`config.mk`:
```
export PLATFORM = asap7
export DESIGN_NAME = and_bist_ctrl
export DESIGN_NICKNAME = d
export VERILOG_FILES = /design/src/rtl/and_bist_ctrl_pkg.sv /design/src/rtl/and_bist_vecgen.sv /design/src/rtl/and_bist_ctrl.sv
export SDC_FILE = /design/constraint.sdc
export NUM_CORES = 1
export LEC_CHECK = 0
export BUFFER_PORTS_ARGS = -buffer_cell BUFx2_ASAP7_75t_R
export CORE_ASPECT_RATIO = 0.75
export CORE_MARGIN = 1
export CORE_UTILIZATION = 51
export CORNER = BC
export DETAILED_ROUTE_END_ITERATION = 10
export PLACE_DENSITY = 0.8
export REMOVE_ABC_BUFFERS = 1
export SYNTH_ARGS = -nofsm -noshare
export SYNTH_HDL_FRONTEND = slang
export SYNTH_SLANG_ARGS = --single-unit
```
`constraint.sdc`:
```
# times in ps, capacitances in fF
create_clock -name clk -period 170 [get_ports clk]
set_input_delay 25.5 -clock clk [delete_from_list [all_inputs] [get_ports clk]]
set_output_delay 25.5 -clock clk [all_outputs]
set_load 10 [all_outputs]
```
`src/rtl/and_bist_ctrl_pkg.sv`:
```
// Shared definitions for the AND-gate BIST sequencer: state encoding and
// default parameter values.
package and_bist_ctrl_pkg;

  typedef enum logic [2:0] {
    IDLE  = 3'd0,
    APPLY = 3'd1,
    WAIT  = 3'd2,
    CHECK = 3'd3,
    DONE  = 3'd4
  } state_t;

  localparam int DEF_W      = 1;
  localparam int DEF_SETTLE = 1;
  localparam int DEF_ERR_W  = 8;

endpackage

```
`src/rtl/and_bist_vecgen.sv`:
```
// Exhaustive operand generator: a 2W-bit vector counter whose upper half is
// operand a and lower half is operand b.
module and_bist_vecgen
  import and_bist_ctrl_pkg::*;
#(
  parameter int W = DEF_W
) (
  input  logic           clk,
  input  logic           rst_n,
  input  logic           clr,
  input  logic           inc,
  output logic [2*W-1:0] vec,
  output logic [W-1:0]   a,
  output logic [W-1:0]   b,
  output logic           last
);

  localparam int VW = 2 * W;

  always_ff @(posedge clk or negedge rst_n) begin
    if (!rst_n) begin
      vec <= '0;
    end else if (clr) begin
      vec <= '0;
    end else if (inc) begin
      vec <= vec + VW'(1);
    end
  end

  assign a    = vec[2*W-1:W];
  assign b    = vec[W-1:0];
  assign last = &vec;

endmodule

```
`src/rtl/and_bist_ctrl.sv`:
```
// BIST sequencer for one AND unit: sweeps all operand pairs, counts mismatches.
// Optional macro AND_BIST_STOP_ON_FAIL_EN ends the run at the first mismatch.
module and_bist_ctrl
  import and_bist_ctrl_pkg::*;
#(
  parameter int W      = DEF_W,
  parameter int SETTLE = DEF_SETTLE,
  parameter int ERR_W  = DEF_ERR_W
) (
  input  logic             clk,
  input  logic             rst_n,
  input  logic             start,
  input  logic [W-1:0]     c_i,
  output logic [W-1:0]     a_o,
  output logic [W-1:0]     b_o,
  output logic             busy,
  output logic             done,
  output logic             pass,
  output logic [ERR_W-1:0] err_cnt,
  output logic [2*W-1:0]   first_fail_vec
);

  localparam int SW = (SETTLE > 1) ? $clog2(SETTLE) : 1;

  state_t           state;
  logic [SW-1:0]    settle_cnt;
  logic [2*W-1:0]   vec;
  logic             vec_last;
  logic             vec_clr;
  logic             vec_inc;
  logic             mismatch;
  logic             stop;
  logic [ERR_W-1:0] err_upd;

  and_bist_vecgen #(.W(W)) u_vecgen (
    .clk  (clk),
    .rst_n(rst_n),
    .clr  (vec_clr),
    .inc  (vec_inc),
    .vec  (vec),
    .a    (a_o),
    .b    (b_o),
    .last (vec_last)
  );

  always_comb begin
    mismatch = (c_i != (a_o & b_o));
    err_upd  = err_cnt;
    if (mismatch && (err_cnt != '1)) begin
      err_upd = err_cnt + ERR_W'(1);
    end
`ifdef AND_BIST_STOP_ON_FAIL_EN
    stop = vec_last || mismatch;
`else
    stop = vec_last;
`endif
    // Clearing on the way into DONE parks the operands at zero for IDLE.
    vec_clr = ((state == IDLE) && start) || ((state == CHECK) && stop);
    vec_inc = (state == CHECK) && !stop;
  end

  always_ff @(posedge clk or negedge rst_n) begin
    if (!rst_n) begin
      state          <= IDLE;
      settle_cnt     <= '0;
      busy           <= 1'b0;
      done           <= 1'b0;
      pass           <= 1'b0;
      err_cnt        <= '0;
      first_fail_vec <= '0;
    end else begin
      done <= 1'b0;
      case (state)
        IDLE: begin
          if (start) begin
            err_cnt        <= '0;
            first_fail_vec <= '0;
            pass           <= 1'b0;
            busy           <= 1'b1;
            state          <= APPLY;
          end
        end
        APPLY: begin
          settle_cnt <= '0;
          state      <= (SETTLE > 0) ? WAIT : CHECK;
        end
        WAIT: begin
          if (settle_cnt == SW'(SETTLE - 1)) begin
            state <= CHECK;
          end else begin
            settle_cnt <= settle_cnt + SW'(1);
          end
        end
        CHECK: begin
          err_cnt <= err_upd;
          // err_cnt saturates rather than wraps, so zero means no failure yet.
          if (mismatch && (err_cnt == '0)) begin
            first_fail_vec <= vec;
          end
          if (stop) begin
            state <= DONE;
            done  <= 1'b1;
            busy  <= 1'b0;
            pass  <= (err_upd == '0);
          end else begin
            state <= APPLY;
          end
        end
        DONE: begin
          state <= IDLE;
        end
        default: begin
          state <= IDLE;
        end
      endcase
    end
  end

endmodule

```
==> flow_summary_export.csv <==
group,metric,value,unit
outcome,outcome,"complete, but fails checks",
outcome,violations,"negative setup slack",
global_route,grt_overflow,0,
power_and_ir_drop,power.leakage,14.9,nW
layout,final_cell_mix,"35 x BUFx3, 18 x DFFASRHQNx1, 18 x TIEHIx1, 18 x BUFx2, 17 x INVx1",
global_route,grt_usage,8.06,%
global_route,grt_max_degree,19,
floorplan,core_area,31.8,um^2
timing,fin_hold_ws,7.85,ps
critical_path,cp-start-kind,"flop",
power_and_ir_drop,vdd_drop_max,12.5,mV
yosys,synth_seq_cells,18,
routing,drc,0,
yosys,syn_area_per_cell,0.135,um^2
routing,first_iter_violations,25,
place,io_buffer_count,18,
floorplan,start_util,52.3,%
place,post-dp-hpwl,298,um
routing,antenna_left,0,
layout,syn_to_final_growth,43.0,%
yosys,synthesis.instances,123,
critical_path,arrival,210,ps
layout,final_common_cell,"BUFx3",
timing,setup_viol,8,
floorplan,die_h,6.94,um
timing,skew,2.52,ps
routing,wl_m4,42,um
floorplan,rows,18,
routing,wire_per_inst,1.67,um
timing,worstMarginPinSlew,57.5,ps
critical_path,worstSetupPathType,"flop to flop",
yosys,syn_area,16.6,um^2
timing,setup-tns-final,-48.8,ps
global_route,grt_pass1_wl,617,um
cts,htreeDepth,1,
routing,firstDrtPassIters,2,
routing,vias_per_cell,6.30,
routing,wl_m2,134,um
layout,design_area,23.8,um^2
routing,wl,388,um
critical_path,required,200,ps
layout,drive_gt1_share,50.5,%
floorplan,num_io_pins,19,
layout,utilization,74.8,%
layout,filler_cell_count,147,
critical_path,path_max_fanout,4,
yosys,seq_area_frac_synth,41.1,%
hold_path,min_path_type,"primary input to async pin",
timing,min_period_over_period,106,%
floorplan,fp.dieArea,59.6,um^2
timing,hold_viol_final,0,
cts,path_clk_slew,22,ps
yosys,synthDistinctLibCells,32,
place,gp_congestion,0.529,
layout,n_antenna_cell,0,
cts,cts_tree,"done",
critical_path,endpoint_kind,"flop",
cts,root_buffer,"BUFx2",
yosys,ys_warn_count,1,
cts,cts_buffers,3,
place,place_area,22.3,um^2
routing,dr_wl_m3,198,um
timing,slew_viol_final,0,
timing,fin_ws,-9.79,ps
global_route,first_global_vias,1366,
timing,max_slew_margin,82.0,%
cts,cts_sinks,18,
floorplan,fp.dieW,8.59,um
cts,clk_latency,33,ps
cts,clk_path_buf_depth,2,
routing,vias,1462,
job,drv_cap,0,
power_and_ir_drop,power-per-cell-area,48500,nW/um^2
timing,fmax,5560,MHz
layout,finalNetCount,202,
timing,rsz0062_at_grt,"true",
timing,period_minus_slack,180,ps
per-layer routing:
| metal | track usage (%) | share of wire, % | up-vias |
|---|---|---|---|
| M2 | 17.1 | 35 | 792 |
| M4 | 2.56 | 11 | 18 |
| M6 | 0 | 0 | 0 |
| M1 | - | - | 544 |
| M5 | 2.19 | 3.1 | 0 |
| M3 | 17.3 | 51 | 108 |
| M7 | 0 | 0 | - |
cell families (layout without fill, tap and decap cells):
group / after synthesis / count (layout) / share of synthesized area [%]
xor+xnor: 4 / 4 / 3.86
compound gates: 34 / 34 / 23.2
flops: 18 / 18 / 41.1
simple gates: 43 / 43 / 24.0
other cells: 1 / 18 / 0.263
buf+inv: 23 / 79 / 7.54
area by class of cell:
cell class / instances / area (um^2) / share of cell area, %
clock buffers: 3 / 0.219 / 0.920
inverters: 19 / 0.875 / 3.68
multi-input cells: 81 / 8.84 / 37.2
flip-flops and latches: 18 / 6.82 / 28.7
well taps: 36 / 1.05 / 4.42
tie cells: 18 / 0.787 / 3.31
repair buffers: 57 / 5.18 / 21.8
per-stage QoR:
step	std cells	total power, mW	worst slack (ps)
after floorplan	136	0.780	-32.5
after global placement	223	1.00	-6.56
after detailed placement	223	1.01	-11.9
after CTS	232	1.11	-7.93
after global routing	232	1.18	-12.7
final	232	1.15	-9.79
power breakdown:
part           switching [mW]  leakage, nW  total [mW]  internal (mW)
registers              0.0497         1.94       0.257          0.207
logic                   0.438         12.9       0.823          0.385
clock network          0.0471        0.130      0.0712         0.0242
synth_stat cells:
cell type | number | area, um^2
INVx1 | 19 | 0.831
DFFASRHQNx1 | 18 | 6.82
AND3x1 | 9 | 0.787
AO21x1 | 9 | 0.787
AND2x2 | 7 | 0.612
NAND2x1 | 6 | 0.525
OA211x2 | 6 | 0.700
OA21x2 | 5 | 0.510
OAI21x1 | 5 | 0.583
OR3x1 | 5 | 0.437
NOR2x1 | 4 | 0.350
OR2x2 | 4 | 0.350
AOI21x1 | 3 | 0.350
XNOR2x2 | 3 | 0.481
AND4x1 | 2 | 0.204
OR4x1 | 2 | 0.204
AND3x2 | 1 | 0.102
AO21x2 | 1 | 0.102
AO22x1 | 1 | 0.131
AOI211x1 | 1 | 0.175
BUFx2 | 1 | 0.0729
BUFx3 | 1 | 0.0875
BUFx4f | 1 | 0.117
BUFx6f | 1 | 0.146
NOR2x2 | 1 | 0.146
NOR3x1 | 1 | 0.160
OA221x2 | 1 | 0.233
OA22x2 | 1 | 0.146
OAI22x1 | 1 | 0.146
OR4x2 | 1 | 0.117
TIEHIx1 | 1 | 0.0437
XOR2x2 | 1 | 0.160
sequential cells by signal, summed over array words and instances (netlist names):
name            count
err_cnt             8
state               3
first_fail_vec      2
u_vecgen.vec        2
busy                1
done                1
pass                1
worst paths after layout:
kind | start | endpoint | slack [ps] | cells after the start
max | u_vecgen.vec[0]$_DFFE_PN0P_ | pass$_DFFE_PN0P_ | -10 | 6
min | rst_n | state[0]$_DFFE_PN0P_ | 8 | 2
max reg2reg | u_vecgen.vec[0]$_DFFE_PN0P_ | pass$_DFFE_PN0P_ | -10 | 6
min reg2reg | busy$_DFFE_PN0P_ | busy$_DFFE_PN0P_ | 39 | 1
max in group asynchronous | rst_n | err_cnt[1]$_DFFE_PN0P_ | 149 | 2
min in group clk | start | state[0]$_DFFE_PN0P_ | 22 | 3
critical path, stage by stage, from the launching register on:
cell and delay (ps):
DFFASRHQNx1 45, BUFx3 21, OA21x2 22, OA22x2 23, AO22x2 22, OA211x2 26, AO21x2 17
what timing repair did:
action / 4_1_cts / 5_1_grt
hold buffers: 1 / 0
pin swaps: 6 / 9
hold endpoints to repair: 18 / 0
setup buffers: 5 / 0
setup endpoints to repair: 10 / 15
resized for setup: 8 / 14
No activity file was read; power rests on OpenSTA's default activity.
